$ cat src/rtl/dino_pkg.sv
// -----------------------------------------------------------------------------
// dino_pkg
// Shared types and constants for the dino sprite renderer:
//   rgb_t        12-bit {r,g,b} pixel colour
//   pos_t        10-bit {x,y} screen position
//   H_VISIBLE / V_VISIBLE   active-area size of the 640x480 raster
//   DEF_FG_RGB / DEF_BG_RGB / BLACK_RGB   default colours
//   DINO_ROWS / DINO_BITMAP 16x16 1-bpp dino artwork (row-major, bit r*16+c)
// -----------------------------------------------------------------------------
package dino_pkg;

    typedef struct packed {
        logic [3:0] r;
        logic [3:0] g;
        logic [3:0] b;
    } rgb_t;

    typedef struct packed {
        logic [9:0] x;
        logic [9:0] y;
    } pos_t;

    localparam int unsigned H_VISIBLE = 640;
    localparam int unsigned V_VISIBLE = 480;

    localparam rgb_t DEF_FG_RGB = 12'h222;
    localparam rgb_t DEF_BG_RGB = 12'hFFF;
    localparam rgb_t BLACK_RGB  = 12'h000;

    // Artwork as drawn: one word per row, MSB is the leftmost column.
    localparam logic [15:0] DINO_ROWS [16] = '{
        16'h00FE, 16'h01BF, 16'h01FF, 16'h01F0,
        16'h01FC, 16'h83C0, 16'hC7F0, 16'hEFD0,
        16'hFFC0, 16'h7FC0, 16'h3F80, 16'h1F00,
        16'h0E00, 16'h0D80, 16'h0880, 16'h0CC0
    };

    // Flatten the artwork so that ROM address row*16+col selects one bit.
    function automatic logic [255:0] dino_bitmap();
        logic [255:0] bits;
        bits = '0;
        for (int r = 0; r < 16; r++) begin
            for (int c = 0; c < 16; c++) begin
                bits[r*16 + c] = DINO_ROWS[r][15 - c];
            end
        end
        return bits;
    endfunction

    localparam logic [255:0] DINO_BITMAP = dino_bitmap();

endpackage

$ cat src/rtl/dino_sprite_rom.sv
// -----------------------------------------------------------------------------
// dino_sprite_rom
// DEPTH x 1-bit sprite bitmap with a synchronous one-cycle read, written so it
// maps onto block RAM / LUT RAM initialised with the bitmap contents.
//   clk_i   pixel clock
//   addr_i  bit address (row * SPRITE_W + col)
//   data_o  bitmap bit, valid one cycle after addr_i
// -----------------------------------------------------------------------------
module dino_sprite_rom
    import dino_pkg::*;
#(
    parameter int unsigned       DEPTH  = 256,
    parameter int unsigned       ADDR_W = 8,
    parameter logic [DEPTH-1:0]  INIT   = DINO_BITMAP
) (
    input  logic              clk_i,
    input  logic [ADDR_W-1:0] addr_i,
    output logic              data_o
);

    // NOTE: the read register has no reset so the tools can absorb it into the
    // RAM primitive; its value is masked downstream until a real pixel arrives.
    always_ff @(posedge clk_i) begin
        data_o <= INIT[addr_i];
    end

endmodule

$ cat src/rtl/dino_sprite_renderer.sv
// -----------------------------------------------------------------------------
// dino_sprite_renderer
// Pixel-colour stage behind the VGA timing generator. Draws one scaled 1-bpp
// dino sprite over a flat background; syncs are delayed to match the two-cycle
// pixel pipeline. Sprite moves are requested via valid/ready and only take
// effect at the frame boundary (x==0, y==480), so a frame is never torn.
//
// Ports:
//   clk_i, rst_ni                      pixel clock, async active-low reset
//   hsync_i, vsync_i, visible_i        timer syncs (active low) and active flag
//   position_x_i, position_y_i         raster position
//   sprite_x_i, sprite_y_i             requested sprite top-left
//   sprite_valid_i / sprite_ready_o    position update handshake
//   hsync_o, vsync_o                   syncs delayed by 2 cycles
//   red_o, green_o, blue_o             pixel colour, 2-cycle latency
//   frame_o                            1-cycle pulse aligned with the outputs
//
// Build option: define DINO_GROUND_EN to draw a 1-pixel ground line in FG_RGB
// on row GROUND_Y wherever the sprite is not opaque.
// -----------------------------------------------------------------------------
module dino_sprite_renderer
    import dino_pkg::*;
#(
    parameter int unsigned SPRITE_W   = 16,
    parameter int unsigned SPRITE_H   = 16,
    parameter int unsigned SCALE_LOG2 = 1,
    parameter logic [SPRITE_W*SPRITE_H-1:0] SPRITE_BITMAP = DINO_BITMAP,
    parameter rgb_t        FG_RGB     = DEF_FG_RGB,
`ifdef DINO_GROUND_EN
    parameter logic [9:0]  GROUND_Y   = 10'd400,
`endif
    parameter rgb_t        BG_RGB     = DEF_BG_RGB
) (
    input  logic       clk_i,
    input  logic       rst_ni,
    input  logic       hsync_i,
    input  logic       vsync_i,
    input  logic       visible_i,
    input  logic [9:0] position_x_i,
    input  logic [9:0] position_y_i,
    input  logic [9:0] sprite_x_i,
    input  logic [9:0] sprite_y_i,
    input  logic       sprite_valid_i,
    output logic       sprite_ready_o,
    output logic       hsync_o,
    output logic       vsync_o,
    output logic [3:0] red_o,
    output logic [3:0] green_o,
    output logic [3:0] blue_o,
    output logic       frame_o
);

    localparam int unsigned DEPTH  = SPRITE_W * SPRITE_H;
    localparam int unsigned ADDR_W = $clog2(DEPTH);
    localparam logic [10:0] BOX_W  = 11'(SPRITE_W << SCALE_LOG2);
    localparam logic [10:0] BOX_H  = 11'(SPRITE_H << SCALE_LOG2);

    // -------------------------------------------------------------------------
    // Position update handshake
    // -------------------------------------------------------------------------
    pos_t act_q, act_d;
    pos_t pend_q, pend_d;
    logic pending_q, pending_d;
    logic frame_start;

    assign frame_start = (position_x_i == '0) && (position_y_i == 10'(V_VISIBLE));

    // Ready is simply "no update waiting": a second request cannot overwrite
    // one that has not yet been applied.
    assign sprite_ready_o = ~pending_q;

    // NOTE: every output of this block gets a default first, so no path leaves
    // a signal unassigned and no latch is inferred.
    always_comb begin
        act_d     = act_q;
        pend_d    = pend_q;
        pending_d = pending_q;
        // Apply a waiting update at the boundary.
        if (frame_start && pending_q) begin
            act_d     = pend_q;
            pending_d = 1'b0;
        end
        // Capture only while ready; since ready == !pending this never collides
        // with the apply above, so a request in the boundary cycle with nothing
        // pending simply waits for the next frame.
        if (sprite_valid_i && sprite_ready_o) begin
            pend_d    = '{x: sprite_x_i, y: sprite_y_i};
            pending_d = 1'b1;
        end
    end

    // NOTE: sequential state uses non-blocking assignments so every register
    // samples values from before the edge, independent of statement order.
    always_ff @(posedge clk_i or negedge rst_ni) begin
        if (!rst_ni) begin
            act_q     <= '0;
            pend_q    <= '0;
            pending_q <= 1'b0;
        end else begin
            act_q     <= act_d;
            pend_q    <= pend_d;
            pending_q <= pending_d;
        end
    end

    // -------------------------------------------------------------------------
    // Stage 0 (combinational): sprite-relative coordinates and ROM address
    // -------------------------------------------------------------------------
    logic [10:0]       rel_x, rel_y;
    logic              on_screen;
    logic              in_box;
    logic [ADDR_W-1:0] rom_addr;

    assign rel_x = {1'b0, position_x_i} - {1'b0, act_q.x};
    assign rel_y = {1'b0, position_y_i} - {1'b0, act_q.y};

    // A raster left of/above the sprite gives a negative difference, which as
    // an unsigned 11-bit value is >= 1024 and so fails the box test without a
    // separate sign check. No wrap-around is possible.
    assign on_screen = (position_x_i < 10'(H_VISIBLE)) && (position_y_i < 10'(V_VISIBLE));
    assign in_box    = on_screen && (rel_x < BOX_W) && (rel_y < BOX_H);

    always_comb begin
        rom_addr = '0;
        if (in_box) begin
            rom_addr = ADDR_W'(((32'(rel_y) >> SCALE_LOG2) * SPRITE_W)
                               + (32'(rel_x) >> SCALE_LOG2));
        end
    end

    logic rom_bit;

    dino_sprite_rom #(
        .DEPTH  (DEPTH),
        .ADDR_W (ADDR_W),
        .INIT   (SPRITE_BITMAP)
    ) u_rom (
        .clk_i  (clk_i),
        .addr_i (rom_addr),
        .data_o (rom_bit)
    );

    // -------------------------------------------------------------------------
    // Stage 1 registers (aligned with the ROM read)
    // -------------------------------------------------------------------------
    logic in_box_q, vis1_q, hs1_q, vs1_q, frame1_q;

    always_ff @(posedge clk_i or negedge rst_ni) begin
        if (!rst_ni) begin
            in_box_q <= 1'b0;
            vis1_q   <= 1'b0;
            hs1_q    <= 1'b1;
            vs1_q    <= 1'b1;
            frame1_q <= 1'b0;
        end else begin
            in_box_q <= in_box;
            vis1_q   <= visible_i;
            hs1_q    <= hsync_i;
            vs1_q    <= vsync_i;
            frame1_q <= frame_start;
        end
    end

`ifdef DINO_GROUND_EN
    logic ground1_q;

    always_ff @(posedge clk_i or negedge rst_ni) begin
        if (!rst_ni) begin
            ground1_q <= 1'b0;
        end else begin
            ground1_q <= (position_y_i == GROUND_Y);
        end
    end
`endif

    // -------------------------------------------------------------------------
    // Stage 2: colour select and output registers
    // -------------------------------------------------------------------------
    rgb_t rgb_d, rgb_q;
    logic hs2_q, vs2_q, frame2_q;

    always_comb begin
        rgb_d = BLACK_RGB;
        if (vis1_q) begin
            if (in_box_q && rom_bit) begin
                rgb_d = FG_RGB;
            end
`ifdef DINO_GROUND_EN
            else if (ground1_q) begin
                rgb_d = FG_RGB;
            end
`endif
            else begin
                rgb_d = BG_RGB;
            end
        end
    end

    always_ff @(posedge clk_i or negedge rst_ni) begin
        if (!rst_ni) begin
            rgb_q    <= BLACK_RGB;
            hs2_q    <= 1'b1;
            vs2_q    <= 1'b1;
            frame2_q <= 1'b0;
        end else begin
            rgb_q    <= rgb_d;
            hs2_q    <= hs1_q;
            vs2_q    <= vs1_q;
            frame2_q <= frame1_q;
        end
    end

    assign red_o   = rgb_q.r;
    assign green_o = rgb_q.g;
    assign blue_o  = rgb_q.b;
    assign hsync_o = hs2_q;
    assign vsync_o = vs2_q;
    assign frame_o = frame2_q;

endmodule
$ cat config.mk
export PLATFORM = asap7
export DESIGN_NAME = dino_sprite_renderer
export DESIGN_NICKNAME = d
export VERILOG_FILES = /design/src/rtl/dino_pkg.sv /design/src/rtl/dino_sprite_rom.sv /design/src/rtl/dino_sprite_renderer.sv
export SDC_FILE = /design/constraint.sdc
export NUM_CORES = 1
export LEC_CHECK = 0
export BUFFER_PORTS_ARGS = -buffer_cell BUFx2_ASAP7_75t_R
export CORE_AREA = 1 1 11.6 11.8
export CORNER = WC
export DETAILED_ROUTE_END_ITERATION = 16
export DIE_AREA = 0 0 12.6 12.8
export PLACE_DENSITY = 0.73
export SYNTH_ARGS = -nofsm -noshare
export SYNTH_HDL_FRONTEND = slang
export SYNTH_SLANG_ARGS = --single-unit
$ cat constraint.sdc
# times in ps, capacitances in fF
create_clock -name clk_i -period 1355 [get_ports clk_i]
set_input_delay 135.5 -clock clk_i [delete_from_list [all_inputs] [get_ports clk_i]]
set_output_delay 135.5 -clock clk_i [all_outputs]
set_load 2 [all_outputs]
==> results.json, run 1 <==
{
  "status": "complete, no violations",
  "cts_sinks": 52,
  "clock_latency_ps": 93,
  "htree_levels": 2,
  "setup_viol_count_final": 0,
  "ctsHoldBuffers": 0,
  "layout_setup_ws_ps": 502,
  "avgSynthCellArea_um2": 0.144,
  "ys_types": 39,
  "slew_headroom": 0.179,
  "hold_class": "in -> reg",
  "cts.reportedPaths.clkPinSlew_ps": 81,
  "crit_type": "reg -> reg",
  "min_period_ps": 853,
  "drc_errors": 0,
  "drive_gt1_frac": 0.404,
  "wl_m2_um": 315,
  "start_util": 0.463,
  "grt_use_total": 0.0671,
  "rr_worst_depth": 11,
  "die-height_um": 12.8,
  "ys_top_cells_by_area": "DFFASRHQNx1, AND2x2, XOR2x2",
  "max_clock_freq_mhz": 1170,
  "ant_nets": 0,
  "io_pins": 62,
  "pre_cts_ws_ps": 477,
  "row_count": 39,
  "worst-path-max-fanout": 6,
  "dp_hpwl_um": 720,
  "rsz0062_at_grt": "no",
  "first_pass_iters": 4,
  "grt_max_degree": 35,
  "cp-start-kind": "register",
  "dieArea_um2": 161,
  "critPathRequiredTime_ps": 1449,
  "synth_top_cell_by_area": "DFFASRHQNx1",
  "yosysWarnings": 1,
  "cts_tree": "done",
  "wl_m4_um": 71,
  "synth_cells": 356,
  "die_x_um": 12.6,
  "clock_path_buffers": 2,
  "avgRoutedWirePerCell_um": 1.62,
  "maxCapViolations": 0,
  "cts_setup_buffers": 0,
  "synth_most_common_cell": "DFFASRHQNx1",
  "crit_arrival_ps": 947,
  "critPathSlowestCell": "FAx1",
  "ys_ff_latch": 52,
  "core_um2": 111,
  "first_iter_violations": 81,
  "slowest_delay_ps": 156,
  "antenna_cells": 0,
  "cts_resized": 0,
  "portBuffers": 61,
  "hold_viol": 0,
  "slew_viol_final": 0,
  "whs_path_depth": 1,
  "seq_area_frac_synth": 0.382,
  "crit_chain": "INVx1 > FAx1 > MAJx2 > MAJx2 > AO32x1 > XOR2x2 > FAx1 > OA211x2 > OR5x1 > OA211x2 > OA31x2",
  "cts-buffers-inserted": 5,
  "cellLeakagePower_nw": 569,
  "viasPerCell": 6.34,
  "place_congestion": 0.551,
  "finalSetupTns_ps": 0,
  "synth_common_cells": "DFFASRHQNx1, AND2x2, AO21x1",
  "fin_nets": 508,
  "cts_root_buf": "BUFx2",
  "synth_top_area_frac": 0.377,
  "wirelength_um": 867,
  "end_kind": "register",
  "async_flop_share": 0.981,
  "ir_worst_vdd_v": 0.000447,
  "grt_pass1_wl_mm": 1.44,
  "num_vias": 3400,
  "fin_crit_sh": 0.630,
  "grt_pass1_vias": 3291,
  "ys.flop_type": "DFFASRHQNx1",
  "synth_area_um2": 51.3,
  "m3_wirelength_um": 441,
  "area_growth_pct": 16.7,
  "grt_overflow_total": 0,
  "finClkSkew_ps": 12.7,
  "powerDensity_nw_per_um2": 1200,
  "worst_pin_slew_ps": 263
}
-- layout by cell type, fill, tap and decap left out, types with 5 or more instances in the layout --
cell	netlist	final
OR5x1	5	5
TIEHIx1	1	51
FAx1	5	5
NAND2x1	19	19
OR2x2	8	8
OR3x1	7	7
OA211x2	10	10
AOI21x1	17	17
XNOR2x2	15	15
NOR2x1	22	22
MAJx2	8	8
OA21x2	14	14
AND2x2	35	35
INVx1	27	27
OR4x1	8	8
DFFASRHQNx1	51	51
XOR2x2	17	17
AND3x1	7	7
AO21x1	30	30
BUFx2	18	67
-- worst max-delay path, delay by kind of cell (launching register included) --
kind	cells	cell delay (ps)
buffers and inverters	1	40
flip-flops	1	117
XOR/XNOR	1	57
AND/OR/NAND/NOR	1	71
AO/OA/AOI/OAI	4	259
adder cells (fa/ha/maj)	4	310
-- routing by layer --
metal / share of wire / global-route usage
M2: 0.36 / 0.137
M3: 0.51 / 0.143
M4: 0.082 / 0.0226
M5: 0.045 / 0.0247
M6: 0 / 0
M7: 0 / 0
-- stage by stage --
stage / area (µm²) / cells / hold slack [ps] / util / power, mW
final: 59.9 / 536 / 27.1 / 0.540 / 0.0721
after CTS: 59.9 / 536 / 24.8 / 0.540 / 0.0727
after global routing: 59.9 / 536 / 20.3 / 0.540 / 0.0748
after global placement: 59.0 / 528 / 67.4 / 0.532 / 0.0559
after floorplan: 53.5 / 406 / 67.2 / - / 0.0511
after detailed placement: 59.0 / 528 / 68.3 / 0.532 / 0.0561
-- worst paths after layout --
| check | from | endpoint | slack [ps] |
|---|---|---|---|
| worst max-delay path | act_q[11] | u_rom.data_o | 502 |
| worst max register to register | act_q[11] | u_rom.data_o | 502 |
| min in group asynchronous | rst_ni | pend_q[10] | 47 |
| worst min register to register | vs1_q | vsync_o | 53 |
| max in group asynchronous | rst_ni | hsync_o | 1080 |
| worst min-delay path | hsync_i | hs1_q | 27 |
-- cell families after synthesis --
kind of cell / share of synthesized area
AOI/OAI and AO/OA: 0.209
xor gates and xnor gates: 0.107
adders and majority gates: 0.0403
buffers and inverters: 0.0486
DFF: 0.382
other: 0.000852
and+or+nand+nor: 0.212
-- sequential cells by signal, indices dropped and copies added, names as in the netlist --
signal / flops
frame1_q: 1
u_rom.data_o: 1
hs1_q: 1
hsync_o: 1
pend_q: 20
act_q: 20
in_box_q: 1
frame_o: 1
vsync_o: 1
vs1_q: 1
blue_o: 2
pending_q: 1
vis1_q: 1
-- cell type report --
cell class                 count  area [µm²]
sequential                    52        19.6
fill                         573        51.0
tie                           51        2.23
clock inverter                 3       0.525
clock buffer                   5       0.365
tap                           78        2.27
multi-input combinational    258        29.2
inverter                      27        1.18
timing repair buffer          62        4.52
-- power by group --
group | leakage [nW] | switching [mW] | internal, mW
combinational | 420 | 0.0110 | 0.0114
sequential | 139 | 0.00117 | 0.0310
clock | 10.1 | 0.0125 | 0.00437
No activity file was read; power rests on OpenSTA's default activity.
==> run 2, diff against run 1 <==
- ABC_AREA: default -> 1
- CORE_AREA: 1 1 11.6 11.8 -> 1 1 12.4 12.6
- DIE_AREA: 0 0 12.6 12.8 -> 0 0 13.4 13.6
- PLACE_DENSITY: 0.73 -> 0.76
- clock period: 1355 -> 690 ps (I/O delays scaled with it)
==> results.json, run 2 <==
{
  "grt_overflow_total": 0,
  "ys_ff_latch": 52,
  "ys.flop_type": "DFFASRHQNx1",
  "layout_setup_ws_ps": -7.63,
  "hold_viol": 0,
  "synth_top_area_frac": 0.323,
  "avgSynthCellArea_um2": 0.130,
  "status": "complete, but fails checks",
  "final_common_cell": "BUFx2",
  "rsz0062_at_grt": "yes",
  "htree_levels": 2,
  "worst_pin_slew_ps": 262,
  "first_iter_violations": 77,
  "p_seq_frac": 0.463,
  "yosysWarnings": 1,
  "combPwrFrac": 0.320,
  "violations": "negative setup slack",
  "grt_pass1_vias": 3991,
  "synth_most_common_cell": "NOR2x1",
  "slew_headroom": 0.181,
  "crit_arrival_ps": 766,
  "portBuffers": 61,
  "slew_viol_final": 0,
  "ys_top_cells_by_area": "DFFASRHQNx1, NOR2x1, OAI21x1",
  "p_int_mw": 0.110,
  "switching_share": 0.357,
  "critPathRequiredTime_ps": 759,
  "maxCapViolations": 0,
  "clock_path_buffers": 2,
  "dieArea_um2": 182,
  "grt_max_degree": 42,
  "cellLeakagePower_nw": 747,
  "fin_crit_sh": 1.01,
  "dp.cells": 664,
  "ys_types": 32,
  "min_period_ps": 698,
  "place_congestion": 0.530,
  "synth_cells": 460,
  "async_flop_share": 0.981,
  "finClkSkew_ps": 6.56,
  "drc_errors": 0,
  "io_pins": 62,
  "start_util": 0.465,
  "die_x_um": 13.4,
  "area_growth_pct": 22.5,
  "clockPowerShare": 0.217,
  "clock_latency_ps": 88,
  "power.net_switching_mw": 0.0613,
  "dp_hpwl_um": 886,
  "cts_tree": "done",
  "cts_sinks": 52,
  "hold_class": "in -> reg",
  "end_kind": "register",
  "ir_worst_vdd_v": 0.00125,
  "first_pass_iters": 3,
  "num_vias": 4089,
  "setup_viol_count_final": 1,
  "cts.reportedPaths.clkPinSlew_ps": 46,
  "core_um2": 129,
  "cp-start-kind": "register",
  "fin_cells": 702,
  "synth_area_um2": 59.9,
  "row_count": 42,
  "ant_nets": 0,
  "seq_area_frac_synth": 0.328,
  "drive_gt1_frac": 0.330,
  "crit_type": "reg -> reg",
  "synth_top_cell_by_area": "DFFASRHQNx1",
  "cts-buffers-inserted": 5,
  "powerDensity_nw_per_um2": 2340,
  "grt_pass1_wl_mm": 1.76,
  "mostFrequentLayoutCells": "BUFx2, NOR2x1, INVx1, DFFASRHQNx1, TIEHIx1",
  "die-height_um": 13.6,
  "avgRoutedWirePerCell_um": 1.50,
  "max_clock_freq_mhz": 1430,
  "wirelength_mm": 1.05,
  "antenna_cells": 0,
  "viasPerCell": 5.82,
  "synth_common_cells": "NOR2x1, INVx1, DFFASRHQNx1",
  "cts_root_buf": "BUFx4",
  "finalSetupTns_ps": -7.63,
  "worst-path-max-fanout": 6,
  "fin_nets": 668,
  "grt_use_total": 0.0746
}
[run 2: cell count changes after synthesis, moves of 16 or more]
cell,before,now
NOR2x1,22,69
OAI21x1,3,46
INVx1,27,54
NAND2x1,19,39
AO21x1,30,49
AND2x2,35,19
[run 2: cells by family after synthesis]
family          count (synthesis)  synth area share
simple gates                  167             0.286
xor+xnor                       27            0.0724
flops                          52             0.328
buf+inv                        80            0.0699
other cells                     1          0.000731
compound gates                127             0.224
fa+ha+maj                       6            0.0192
[run 2: what timing repair did]
item / 4_1_cts / 5_1_grt
setup buffers: 5 / 1
setup endpoints to repair: 1 / 1
pin swaps: 11 / 5
hold endpoints to repair: 3 / 17
gates resized for setup: 5 / 2
gates cloned: 1 / 0
hold buffers: 6 / 17
[run 2: final cells by class]
| type | instances | area (µm²) |
|---|---|---|
| Clock inverter | 2 | 0.437 |
| Tap cell | 84 | 2.45 |
| Clock buffer | 6 | 0.583 |
| Multi-Input combinational cell | 328 | 36.3 |
| Sequential cell | 52 | 19.6 |
| Tie cell | 51 | 2.23 |
| Inverter | 60 | 2.73 |
| Timing Repair Buffer | 119 | 8.97 |
| Fill cell | 638 | 55.3 |
[run 2: power by group through the flow]
stage               combinational, mW  clock [mW]  sequential (mW)
floorplan                      0.0421           0           0.0803
global placement               0.0517           0           0.0811
detailed placement             0.0525           0           0.0812
CTS                            0.0534      0.0386           0.0795
global route                   0.0580      0.0402           0.0802
finish                         0.0549      0.0373           0.0794
[run 2: worst paths after layout]
path | from | endpoint | slack, ps | cells past startpoint
min in group asynchronous | rst_ni | pend_q[12] | 9 | 1
max in group asynchronous | rst_ni | act_q[9] | 508 | 2
hold reg to reg | hs1_q | hsync_o | 66 | 1
setup / recovery | act_q[2] | u_rom.data_o | -8 | 19
setup reg to reg | act_q[2] | u_rom.data_o | -8 | 19
hold / removal | sprite_y_i[9] | pend_q[9] | 5 | 2
[run 2: worst max-delay path, stage by stage, from the launching register on]
cell	delay [ps]
DFFASRHQNx1	113
OR2x2	49
OAI21x1	24
FAx1	43
INVx1	26
OAI21x1	32
AOI21x1	23
BUFx3	32
OAI21x1	21
NOR3x1	27
NAND2x2	26
NOR3x1	31
NAND3x2	47
BUFx6f	39
NOR2x2	25
NAND2x1	22
AO21x1	30
OA21x2	33
AOI21x1	17
AOI21x1	18
[run 2: per-stage QoR]
stage | setup WS [ps] | area [µm²] | power (mW) | util | hold slack, ps
floorplan | -48.3 | 62.1 | 0.122 | - | 26.2
global placement | -19.4 | 69.7 | 0.133 | 0.542 | 67.6
detailed placement | -31.4 | 69.7 | 0.134 | 0.542 | 68.5
CTS | -11.9 | 71.9 | 0.172 | 0.559 | 0.780
global route | -39.2 | 73.3 | 0.178 | 0.570 | -0.490
finish | -7.63 | 73.3 | 0.172 | 0.570 | 5.19
[run 2: per-layer routing]
layer / GRT usage / wire [µm]
M6: 0 / 0
M2: 0.146 / 362
M5: 0.0254 / 43
M4: 0.0272 / 81
M7: 0 / 0
M3: 0.163 / 564
